$ cat src/rtl/pulse_measure.sv
// pulse_measure: receive-side pulse timing recovery.
//
// Watches a pulse stream that is already synchronous to clk. For every pulse it
// flags the accepted rising edge, measures the high width and the rise-to-rise
// period, all in clk cycles. Both counters saturate at all-ones instead of
// wrapping, and an overflow flag is reported alongside each measurement.
//
// Optional feature (compile-time macro PULSE_MEASURE_GLITCH_EN):
//   Pulses whose high width is below MIN_CYCLES are rejected. A rejected pulse
//   raises glitch for one cycle instead of width_valid, and width/width_ovf keep
//   their previous values. Its rising edge still produces start and a period
//   update. MIN_CYCLES <= 1 disables rejection. Without the macro, every pulse
//   reports width_valid and glitch is tied low.
//
// Parameters:
//   CNT_SIZE     width of the width/period counters and outputs
//   MIN_CYCLES   minimum accepted high width (only with PULSE_MEASURE_GLITCH_EN)
//
// Ports:
//   clk           system clock, rising edge
//   rst_n         asynchronous active-low reset
//   d             pulse input, synchronous to clk
//   start         1-cycle strobe: rising edge of d accepted
//   width         last measured high width, held until the next update
//   width_valid   1-cycle strobe: width updated this cycle
//   width_ovf     width saturated; updated together with width_valid
//   period        last rise-to-rise distance, held until the next update
//   period_valid  1-cycle strobe: period updated this cycle
//   period_ovf    period saturated; updated together with period_valid
//   glitch        1-cycle strobe: pulse rejected as too short

module pulse_measure #(
  parameter int unsigned CNT_SIZE   = 16,
  parameter int unsigned MIN_CYCLES = 2
) (
  input  logic                clk,
  input  logic                rst_n,
  input  logic                d,
  output logic                start,
  output logic [CNT_SIZE-1:0] width,
  output logic                width_valid,
  output logic                width_ovf,
  output logic [CNT_SIZE-1:0] period,
  output logic                period_valid,
  output logic                period_ovf,
  output logic                glitch
);

  localparam logic [CNT_SIZE-1:0] CntMax = '1;
  localparam logic [CNT_SIZE-1:0] CntOne = CNT_SIZE'(1);

`ifdef PULSE_MEASURE_GLITCH_EN
  localparam bit GlitchEn = 1'b1;
`else
  localparam bit GlitchEn = 1'b0;
`endif

  typedef enum logic [0:0] {
    StIdle,
    StHigh
  } state_e;

  state_e              state_q, state_d;
  logic [CNT_SIZE-1:0] wcnt_q, wcnt_d;
  logic [CNT_SIZE-1:0] pcnt_q, pcnt_d;
  logic                seen_q, seen_d;

  logic                start_q, start_d;
  logic [CNT_SIZE-1:0] width_q, width_d;
  logic                width_valid_q, width_valid_d;
  logic                width_ovf_q, width_ovf_d;
  logic [CNT_SIZE-1:0] period_q, period_d;
  logic                period_valid_q, period_valid_d;
  logic                period_ovf_q, period_ovf_d;
  logic                glitch_q, glitch_d;

  // Saturating increments: both counters stick at all-ones until reloaded.
  logic [CNT_SIZE-1:0] wcnt_inc;
  logic [CNT_SIZE-1:0] pcnt_inc;

  assign wcnt_inc = (wcnt_q == CntMax) ? wcnt_q : wcnt_q + CntOne;
  assign pcnt_inc = (pcnt_q == CntMax) ? pcnt_q : pcnt_q + CntOne;

  // A pulse ending now is too short when its sampled high count is below the
  // minimum. wcnt is at least 1 in StHigh, so MIN_CYCLES <= 1 never rejects.
  logic too_short;

`ifdef PULSE_MEASURE_GLITCH_EN
  assign too_short = (MIN_CYCLES > 1) && (32'(wcnt_q) < MIN_CYCLES);
`else
  assign too_short = 1'b0;
`endif

  always_comb begin
    state_d        = state_q;
    wcnt_d         = wcnt_q;
    pcnt_d         = pcnt_inc;
    seen_d         = seen_q;
    start_d        = 1'b0;
    width_d        = width_q;
    width_valid_d  = 1'b0;
    width_ovf_d    = width_ovf_q;
    period_d       = period_q;
    period_valid_d = 1'b0;
    period_ovf_d   = period_ovf_q;
    glitch_d       = 1'b0;

    unique case (state_q)
      StIdle: begin
        if (d) begin
          state_d = StHigh;
          wcnt_d  = CntOne;
          start_d = 1'b1;
          // Period restarts at 1 on the rising edge; the first rise after reset
          // only arms the measurement.
          pcnt_d  = CntOne;
          seen_d  = 1'b1;
          if (seen_q) begin
            period_d       = pcnt_q;
            period_valid_d = 1'b1;
            period_ovf_d   = (pcnt_q == CntMax);
          end
        end
      end

      StHigh: begin
        if (d) begin
          wcnt_d = wcnt_inc;
        end else begin
          state_d = StIdle;
          if (too_short) begin
            glitch_d = 1'b1;
          end else begin
            width_d       = wcnt_q;
            width_valid_d = 1'b1;
            width_ovf_d   = (wcnt_q == CntMax);
          end
        end
      end

      default: begin
        state_d = StIdle;
      end
    endcase
  end

  always_ff @(posedge clk or negedge rst_n) begin
    if (!rst_n) begin
      state_q        <= StIdle;
      wcnt_q         <= '0;
      pcnt_q         <= '0;
      seen_q         <= 1'b0;
      start_q        <= 1'b0;
      width_q        <= '0;
      width_valid_q  <= 1'b0;
      width_ovf_q    <= 1'b0;
      period_q       <= '0;
      period_valid_q <= 1'b0;
      period_ovf_q   <= 1'b0;
      glitch_q       <= 1'b0;
    end else begin
      state_q        <= state_d;
      wcnt_q         <= wcnt_d;
      pcnt_q         <= pcnt_d;
      seen_q         <= seen_d;
      start_q        <= start_d;
      width_q        <= width_d;
      width_valid_q  <= width_valid_d;
      width_ovf_q    <= width_ovf_d;
      period_q       <= period_d;
      period_valid_q <= period_valid_d;
      period_ovf_q   <= period_ovf_d;
      glitch_q       <= glitch_d;
    end
  end

  assign start        = start_q;
  assign width        = width_q;
  assign width_valid  = width_valid_q;
  assign width_ovf    = width_ovf_q;
  assign period       = period_q;
  assign period_valid = period_valid_q;
  assign period_ovf   = period_ovf_q;
  assign glitch       = glitch_q;

`ifndef SYNTHESIS
  // A period is only ever reported on an accepted rising edge.
  a_period_on_start : assert property (@(posedge clk) disable iff (!rst_n)
    period_valid |-> start);

  // Pulse end and pulse start are different FSM states, so they never coincide.
  a_end_not_start : assert property (@(posedge clk) disable iff (!rst_n)
    width_valid |-> !start);

  // A pulse ends either accepted or rejected, never both.
  a_glitch_excl : assert property (@(posedge clk) disable iff (!rst_n)
    glitch |-> (!width_valid && !start));

  // Accepted widths respect the minimum whenever rejection is active.
  a_min_width : assert property (@(posedge clk) disable iff (!rst_n)
    width_valid |-> (!GlitchEn || (MIN_CYCLES <= 1) || (32'(width) >= MIN_CYCLES)));
`endif

endmodule
$ cat config.mk
export PLATFORM = ihp-sg13g2
export DESIGN_NAME = pulse_measure
export DESIGN_NICKNAME = d
export VERILOG_FILES = /design/src/rtl/pulse_measure.sv
export SDC_FILE = /design/constraint.sdc
export NUM_CORES = 1
export LEC_CHECK = 0
export BUFFER_PORTS_ARGS = -buffer_cell sg13g2_buf_2
export CAP_MARGIN = 20
export CORE_MARGIN = 20
export CORE_UTILIZATION = 28
export DETAILED_ROUTE_END_ITERATION = 16
export PLACE_DENSITY = 0.44
export SYNTH_ARGS = -nofsm -noshare
export SYNTH_HDL_FRONTEND = slang
export SYNTH_SLANG_ARGS = --single-unit
$ cat constraint.sdc
create_clock -name clk -period 1.4 [get_ports clk]
set_input_delay 0.21 -clock clk [delete_from_list [all_inputs] [get_ports clk]]
set_output_delay 0.21 -clock clk [all_outputs]
set_load 0.02 [all_outputs]
==> results of run 1 <==
-- state kept, by name, summed over array words and instances, names as in the netlist --
register,count
pcnt_q,16
period_valid,1
start,1
period_ovf,1
width,16
width_valid,1
state_q,1
period,16
seen_q,1
wcnt_q,16
width_ovf,1
-- stage by stage --
stage          setup slack, ns  hold WS [ns]  instance area (um^2)
2_1_floorplan           0.2514        0.2422                  5782
3_3_place_gp            0.1954        0.2699                  6361
3_5_place_dp            0.1697        0.2765                  6361
4_1_cts                 0.1626        0.1658                  7160
5_1_grt                0.04250        0.1748                  7160
6_report                0.1596        0.1750                  7160
-- routing by layer --
layer	vias to the layer above	track usage, %	wire length, um
Metal4	0	0	43
Metal1	1299	-	-
Metal5	-	0	0
Metal3	5	7.577	4964
Metal2	1116	10.99	5778
-- cells in the final DEF (no fill, tap or decap), drive strengths merged, types with 4 or more instances in the layout --
cell,instances
buf,95
dfrbpq,71
nand2,32
inv,25
o21ai,23
mux2,22
a21oi,20
nand3,18
nand4,12
nor3,11
nor2,10
and4,7
nor4,7
and2,5
xnor2,4
-- cell type report --
cell class	count	area, um^2
Timing Repair Buffer	78	667.7
Sequential cell	71	3478
Clock inverter	9	48.99
Fill cell	1270	12910
Tie cell	1	7.258
Inverter	16	87.09
Multi-Input combinational cell	197	2121
Clock buffer	17	749.3
-- cells by family (layout without fill, tap and decap cells) --
family                 Yosys count  count (layout)  share of synthesized area, %
flip-flops                      71              71                         60.15
other                            1               1                        0.1255
AO/OA/AOI/OAI                   51              51                         8.502
multiplexers                    22              22                         6.903
AND/OR/NAND/NOR                117             117                         19.52
XOR/XNOR                         7               7                         1.757
buffers and inverters           27             120                         3.044
-- final timing paths --
kind | from | to | slack (ns) | cells after the start
min in group clk | d | wcnt_q[2]$_DFFE_PN0P_ | 0.20 | 3
max in group asynchronous | rst_n | period[6]$_DFFE_PN0P_ | 0.77 | 3
min reg2reg | period[4]$_DFFE_PN0P_ | period[4]$_DFFE_PN0P_ | 0.28 | 2
max reg2reg | wcnt_q[1]$_DFFE_PN0P_ | wcnt_q[14]$_DFFE_PN0P_ | 0.16 | 4
min | rst_n | width[9]$_DFFE_PN0P_ | 0.18 | 1
max | wcnt_q[1]$_DFFE_PN0P_ | wcnt_q[14]$_DFFE_PN0P_ | 0.16 | 4
-- power by group through the flow --
stage / Sequential, W / Clock (W) / Combinational (W)
2_1_floorplan: 0.00312 / 0 / 0.000160
3_3_place_gp: 0.00307 / 0 / 0.000404
3_5_place_dp: 0.00307 / 0 / 0.000403
4_1_cts: 0.00305 / 0.00248 / 0.000403
5_1_grt: 0.00306 / 0.00256 / 0.000433
6_report: 0.00305 / 0.00243 / 0.000389
==> metrics.yaml, run 1 <==
grt_max_degree: 17
vdd.ir_drop.worst_uv: 5472
core_mm2: 0.02007
cts_buffers: 17
syn_avg_cell_area_um2: 19.54
crit_slowest_cell: "nor4_1"
dieArea_mm2: 0.03375
cts_hold_buf: 0
cp_data_arrival_time_ns: 1.39
switching_share_pct: 17.11
finalSetupViolCount: 0
power_density_mw_per_mm2: 819.8
synth.top_cells.by_area: "dfrbpq_1, mux2_1, nand2_1, o21ai_1, a21oi_1"
min_period_over_period_pct: 88.60
p_comb_share_pct: 6.6
yosysWarnings: 1
p_int_w: 0.004864
synthCells: 296
synth-seq-area-share_pct: 60.15
die-width_um: 183.7
endpoint_kind: "flip-flop"
ctsResizeCount: 0
status: "complete, but fails checks"
yosysTopAreaCell: "dfrbpq_1"
critPathLaunchType: "flip-flop"
drc: 0
sequentialPowerShare_pct: 51.9
rsz0062_at_grt: "false"
synthesis.nets: 299
vias: 2420
tap_cells: 0
crit_chain: "and4_1, nand2_1, nor4_1, a221oi_1"
tightest_slew_ns: 0.2807
hp-class: "primary input to async pin"
critical_path_required_ns: 1.55
skew_ns: 0.006328
hpwl_mm: 8.080
failed_checks: "max-fanout violations"
crit_type: "flip-flop to flip-flop"
leakagePower_nw: 850.5
synth.top_cell.area_share_pct: 60.15
place_congestion: 0.4786
routed_via_density: 6.221
start_util_pct: 28.81
globalRouteOverflowTotal: 0
dp_cells: 363
die_h_um: 183.7
fmax_mhz: 806.2
num_io_pins: 41
finalCriticalPeriod_ns: 1.240
antenna_found_initial: 0
cap_violations: 0
cts.clk_slew.worst_paths_ns: 0.03
ys_seq_elements: 71
drtIter0Drc: 69
wl_per_cell_um: 27.72
path_buf_inv: 0
p_switching_w: 0.001004
ant_nets: 0
grt_pass1_wl_mm: 17.35
finalPower_w: 0.005869
insertion_delay_ns: 0.29
postCtsSetupBuffers: 0
first_pass_iters: 4
synth_cell_types: 30
fin_cells: 389
synth.top_cells.by_count: "dfrbpq_1, nand2_1, o21ai_1"
fin_util_pct: 35.67
path_max_fanout: 6
wl_mm: 10.79
cts_sinks: 71
synthFlopType: "dfrbpq_1"
cts-root-buf: "buf_8"
core.rowCount: 37
cts_htree_levels: 4
finalHoldViolCount: 0
area_delta_synth_final_pct: 23.82
pwr-share-clk_pct: 41.4
slew_viol_final: 0
drv_fanout: 1
cts_buffer_depth: 2
yosys.cell_count.top_type: "dfrbpq_1"
drive_above_1_share_pct: 18.25
cts_tree: "done"
grt_use_total_pct: 4.546
max_stage_delay_ns: 0.28
synth_area_mm2: 0.005782
path_delay_family: "simple AND/OR/NAND/NOR gates"
io_buffers: 39
diodes: 0
layout.nets: 385
grt_pass1_vias: 2659
finalSetupTns_ns: 0
timing.slew.headroom_pct: 88.81
Power figures use the tool's default switching activity.
==> run 2, diff against run 1 <==
- CORE_MARGIN: 20 -> not set
- CORE_UTILIZATION: 28 -> 57
- GPL_TIMING_DRIVEN: not set -> 0
- PLACE_DENSITY: 0.44 -> 0.8
==> run 2 against run 1 <==
The run still ends with max-fanout violations unresolved; cell count grew 0.51%; die area is 45% lower; first-iteration DRC count rose to 3.1 times the previous value; fmax is 2.7% lower; worst hold slack better by 0.030 ns; clock-buffer cell count is the same; clock power down 41%; critical endpoint is now wcnt_q[10]$_DFFE_PN0P_; clock skew shrank 0.0020 ns; global-route usage is 3.3 points higher; routed wire length shrank 6.5%; register-to-register slack got worse by 0.03 ns; sequential cell count stayed put; highest routed layer unchanged.
==> metrics.yaml, run 2 (synthesis gave the netlist of run 1 again) <==
status: "complete, but fails checks"
failed_checks: "max-fanout violations"
drive_above_1_share_pct: 17.65
cap_violations: 0
timing.slew.headroom_pct: 88.51
cp_data_arrival_time_ns: 1.48
die-width_um: 135.7
hp-class: "primary input to async pin"
layout_commonest_cell: "dfrbpq_1"
die_h_um: 135.7
cts_htree_levels: 4
finalHoldViolCount: 0
path_max_fanout: 8
ant_nets: 0
vdd.ir_drop.worst_uv: 5833
cts.clk_slew.worst_paths_ns: 0.03
critical_path_required_ns: 1.61
drtIter0Drc: 216
crit_chain: "buf_1, nand3_1, buf_4, buf_1, nor3_2, or4_1, nand3_1"
cts-root-buf: "buf_4"
fmax_mhz: 784.2
cts_sinks: 71
fin_util_pct: 69.21
start_util_pct: 58.65
cts_buffer_depth: 2
layout.nets: 387
endpoint_kind: "flip-flop"
grt_pass1_vias: 2484
critPathLaunchType: "flip-flop"
drc: 0
cts_buffers: 17
core.rowCount: 26
power_density_mw_per_mm2: 712.5
fillers: 459
skew_ns: 0.004377
diodes: 0
insertion_delay_ns: 0.33
core_mm2: 0.009859
vias: 2561
crit_slowest_cell: "nor3_2"
min_period_over_period_pct: 91.08
first_pass_iters: 4
finalCriticalPeriod_ns: 1.275
rsz0062_at_grt: "false"
drv_fanout: 1
routed_via_density: 6.550
wl_per_cell_um: 25.80
tap_cells: 0
leakagePower_nw: 230.9
grt_use_total_pct: 7.886
max_stage_delay_ns: 0.22
place_congestion: 0.4550
crit_type: "flip-flop to flip-flop"
io_buffers: 39
cts_tree: "done"
area_delta_synth_final_pct: 18.01
antenna_found_initial: 0
layout_common_cells: "dfrbpq_1, buf_2, buf_1"
rrSetupSlack_ns: 0.12
grt_pass1_wl_mm: 15.85
globalRouteOverflowTotal: 0
finalSetupTns_ns: 0
slew_viol_final: 0
grt_max_degree: 17
dieArea_mm2: 0.01842
num_io_pins: 41
wl_mm: 10.09
tightest_slew_ns: 0.2880
hpwl_mm: 7.509
finalSetupViolCount: 0
-- run 2: stage by stage --
| step | hold WS [ns] | setup slack, ns | instances | power, W | cell area [um^2] |
|---|---|---|---|---|---|
| after floorplan | 0.2422 | 0.2514 | 296 | 0.003279 | 5782 |
| after global placement | 0.2716 | 0.04116 | 335 | 0.003424 | 6136 |
| after detailed placement | 0.2762 | -0.1812 | 359 | 0.003459 | 6310 |
| after CTS | 0.1847 | 0.01019 | 388 | 0.004899 | 6782 |
| after global routing | 0.1799 | 0.01594 | 391 | 0.005026 | 6824 |
| final | 0.2054 | 0.1249 | 391 | 0.004862 | 6824 |
-- run 2: worst max-delay path, delay by kind of cell, from the launching register on --
family | cells | cell delay [ns]
flops | 1 | 0.20
simple gates | 4 | 0.58
buf+inv | 3 | 0.36
-- run 2: report_power, final --
group	switching, W	internal, W
Sequential	0.0000925	0.00296
Clock	0.000550	0.000879
Combinational	0.000210	0.000167
Total	0.000853	0.00401
-- run 2: routing by layer --
layer	wire length [um]	vias up	global-route usage (%)
Metal4	479	0	0
Metal5	0	-	0
Metal3	4213	76	11.21
Metal1	-	1306	-
Metal2	5394	1179	21.55
-- run 2: cell type report --
type | instances | area [um^2] | area share (%)
flip-flops and latches | 71 | 3478 | 50.97
multi-input cells | 197 | 2125 | 31.14
repair buffers | 69 | 596.9 | 8.748
clock buffers | 17 | 391.9 | 5.743
plain buffers | 11 | 88.91 | 1.303
inverters | 16 | 87.09 | 1.276
clock inverters | 9 | 48.99 | 0.7179
tie cells | 1 | 7.258 | 0.1064
-- run 2: timing repair --
action,in CTS,in global routing
setup endpoints to repair,25,36
hold buffers,1,0
pin swaps,1,3
resized for setup,0,6
endpoints found under the hold margin,1,0
setup buffers,2,3
-- run 2: final timing paths --
path                                        from  depth (start not counted)                      to
hold reg to reg            period[4]$_DFFE_PN0P_                          2   period[4]$_DFFE_PN0P_
setup / recovery           wcnt_q[7]$_DFFE_PN0P_                          7  wcnt_q[10]$_DFFE_PN0P_
hold / removal                             rst_n                          2   width_ovf$_DFFE_PN0P_
max in group asynchronous                  rst_n                          4   wcnt_q[9]$_DFFE_PN0P_
setup reg to reg           wcnt_q[7]$_DFFE_PN0P_                          7  wcnt_q[10]$_DFFE_PN0P_
min in group clk                               d                          3   wcnt_q[0]$_DFFE_PN0P_
==> run 3, diff against run 2 <==
- CORE_UTILIZATION: 57 -> 58
- CTS_BUF_LIST: not set -> sg13g2_buf_2
- GPL_TIMING_DRIVEN: 0 -> not set
- PLACE_DENSITY: 0.8 -> 0.81
==> run 3 against run 2 <==
The flow still finishes with violations (max-fanout violations); clock power is 52% lower; critical endpoint is now pcnt_q[4]$_DFF_PN0_; sequential power hardly changed; cell count is 1.5% lower.
==> metrics.yaml, run 3 (synthesis gave the netlist of run 1 again) <==
vdd.ir_drop.worst_uv: 3778
finalHoldViolCount: 0
min_period_over_period_pct: 90.96
metal2_usage_pct: 21.03
crit_slowest_cell: "dfrbpq_1"
finalPower_w: 0.004086
grt_pass1_vias: 2458
first_pass_iters: 4
ctsResizeCount: 0
hold_ws_ns: 0.1165
start_util_pct: 59.22
critical_path_required_ns: 1.60
grt_use_total_pct: 7.611
path_max_fanout: 8
grt_busiest_layer: "Metal2"
endpoint_kind: "flip-flop"
drc: 0
dieArea_mm2: 0.01818
reg2reg_depth: 5
layout.nets: 381
cts.clk_slew.worst_paths_ns: 0.06
status: "complete, but fails checks"
hpwl_mm: 7.065
timing.slew.headroom_pct: 88.65
skew_ns: 0.008171
die-width_um: 134.9
wl_per_cell_um: 24.48
cap_violations: 0
use_metal4_pct: 0.07819
finalSetupTns_ns: 0
wl_mm: 9.426
tap_cells: 0
tightest_slew_ns: 0.2846
drive_above_1_share_pct: 16.62
drtIter0Drc: 230
fin_cells: 385
dp_cells: 356
core.rowCount: 26
finalSetupViolCount: 0
power_density_mw_per_mm2: 626.5
leakagePower_nw: 237.2
die_h_um: 134.9
layout_common_cells: "dfrbpq_1, buf_2, nand2_1"
io_buffers: 39
num_io_pins: 41
cts_buffers: 17
vias: 2467
max_stage_delay_ns: 0.26
crit_chain: "nand4_1, nor4_2, nand3_1, buf_1, a21oi_1"
place_congestion: 0.4646
routed_via_density: 6.408
cp_data_arrival_time_ns: 1.47
antenna_found_initial: 0
hp-class: "primary input to async pin"
fmax_mhz: 785.3
globalRouteOverflowTotal: 0
area_delta_synth_final_pct: 12.77
core_mm2: 0.009765
critPathLaunchType: "flip-flop"
ant_nets: 0
cts_buffer_depth: 2
failed_checks: "max-fanout violations"
slew_viol_final: 0
finalCriticalPeriod_ns: 1.273
drv_fanout: 1
diodes: 0
crit_type: "flip-flop to flip-flop"
cts_tree: "done"
rsz0062_at_grt: "false"
layout_commonest_cell: "dfrbpq_1"
cts_sinks: 71
cts_htree_levels: 4
insertion_delay_ns: 0.32
cts-root-buf: "buf_2"
grt_pass1_wl_mm: 15.25
metal3_usage_pct: 10.61
grt_max_degree: 17
## run 3: worst paths after layout
| path | start | end | slack (ns) |
|---|---|---|---|
| max reg2reg | pcnt_q[0]$_DFF_PN0_ | pcnt_q[4]$_DFF_PN0_ | 0.13 |
| min reg2reg | width[12]$_DFFE_PN0P_ | width[12]$_DFFE_PN0P_ | 0.29 |
| min in group clk | width[12]$_DFFE_PN0P_ | width[12]$_DFFE_PN0P_ | 0.29 |
| max in group asynchronous | rst_n | width[8]$_DFFE_PN0P_ | 0.83 |
| min | rst_n | pcnt_q[15]$_DFF_PN0_ | 0.12 |
| max | pcnt_q[0]$_DFF_PN0_ | pcnt_q[4]$_DFF_PN0_ | 0.13 |
## run 3: cell type report
cell class | instances | area [um^2]
inverters | 16 | 87.09
tie cells | 1 | 7.258
multi-input cells | 197 | 2121
repair buffers | 74 | 624.2
clock inverters | 9 | 48.99
clock buffers | 17 | 154.2
flip-flops and latches | 71 | 3478
fillers | 462 | 3244
## run 3: layer usage
metal	part of all wire [%]	wire length (um)	vias up
Metal1	-	-	1288
Metal2	56	5262	1124
Metal3	41	3892	55
Metal4	2.9	271	0
Metal5	0	0	-
## run 3: timing repair
item,in CTS,in global routing
setup buffers,0,2
hold endpoints to repair,0,1
hold buffers,0,1
endpoints found under the setup margin,0,8
## run 3: where the power goes
| part | switching, W | internal, W |
|---|---|---|
| Combinational | 0.000201 | 0.000165 |
| Clock | 0.000436 | 0.000255 |
| Sequential | 0.0000863 | 0.00294 |
## run 3: per-stage QoR
step	cell area [um^2]	utilization (%)	setup slack, ns
6_report	6521	66.78	0.1266
3_3_place_gp	6287	64.38	0.1629
4_1_cts	6490	66.46	0.1025
2_1_floorplan	5782	-	0.2514
5_1_grt	6521	66.78	0.009662
3_5_place_dp	6287	64.38	0.1204
## run 3: worst max-delay path: cells and delay by family (launching register included)
kind	cells	cell delay, ns
buffers and inverters	1	0.19
and+or+nand+nor	3	0.61
AOI/OAI and AO/OA	1	0.09
DFF	1	0.26
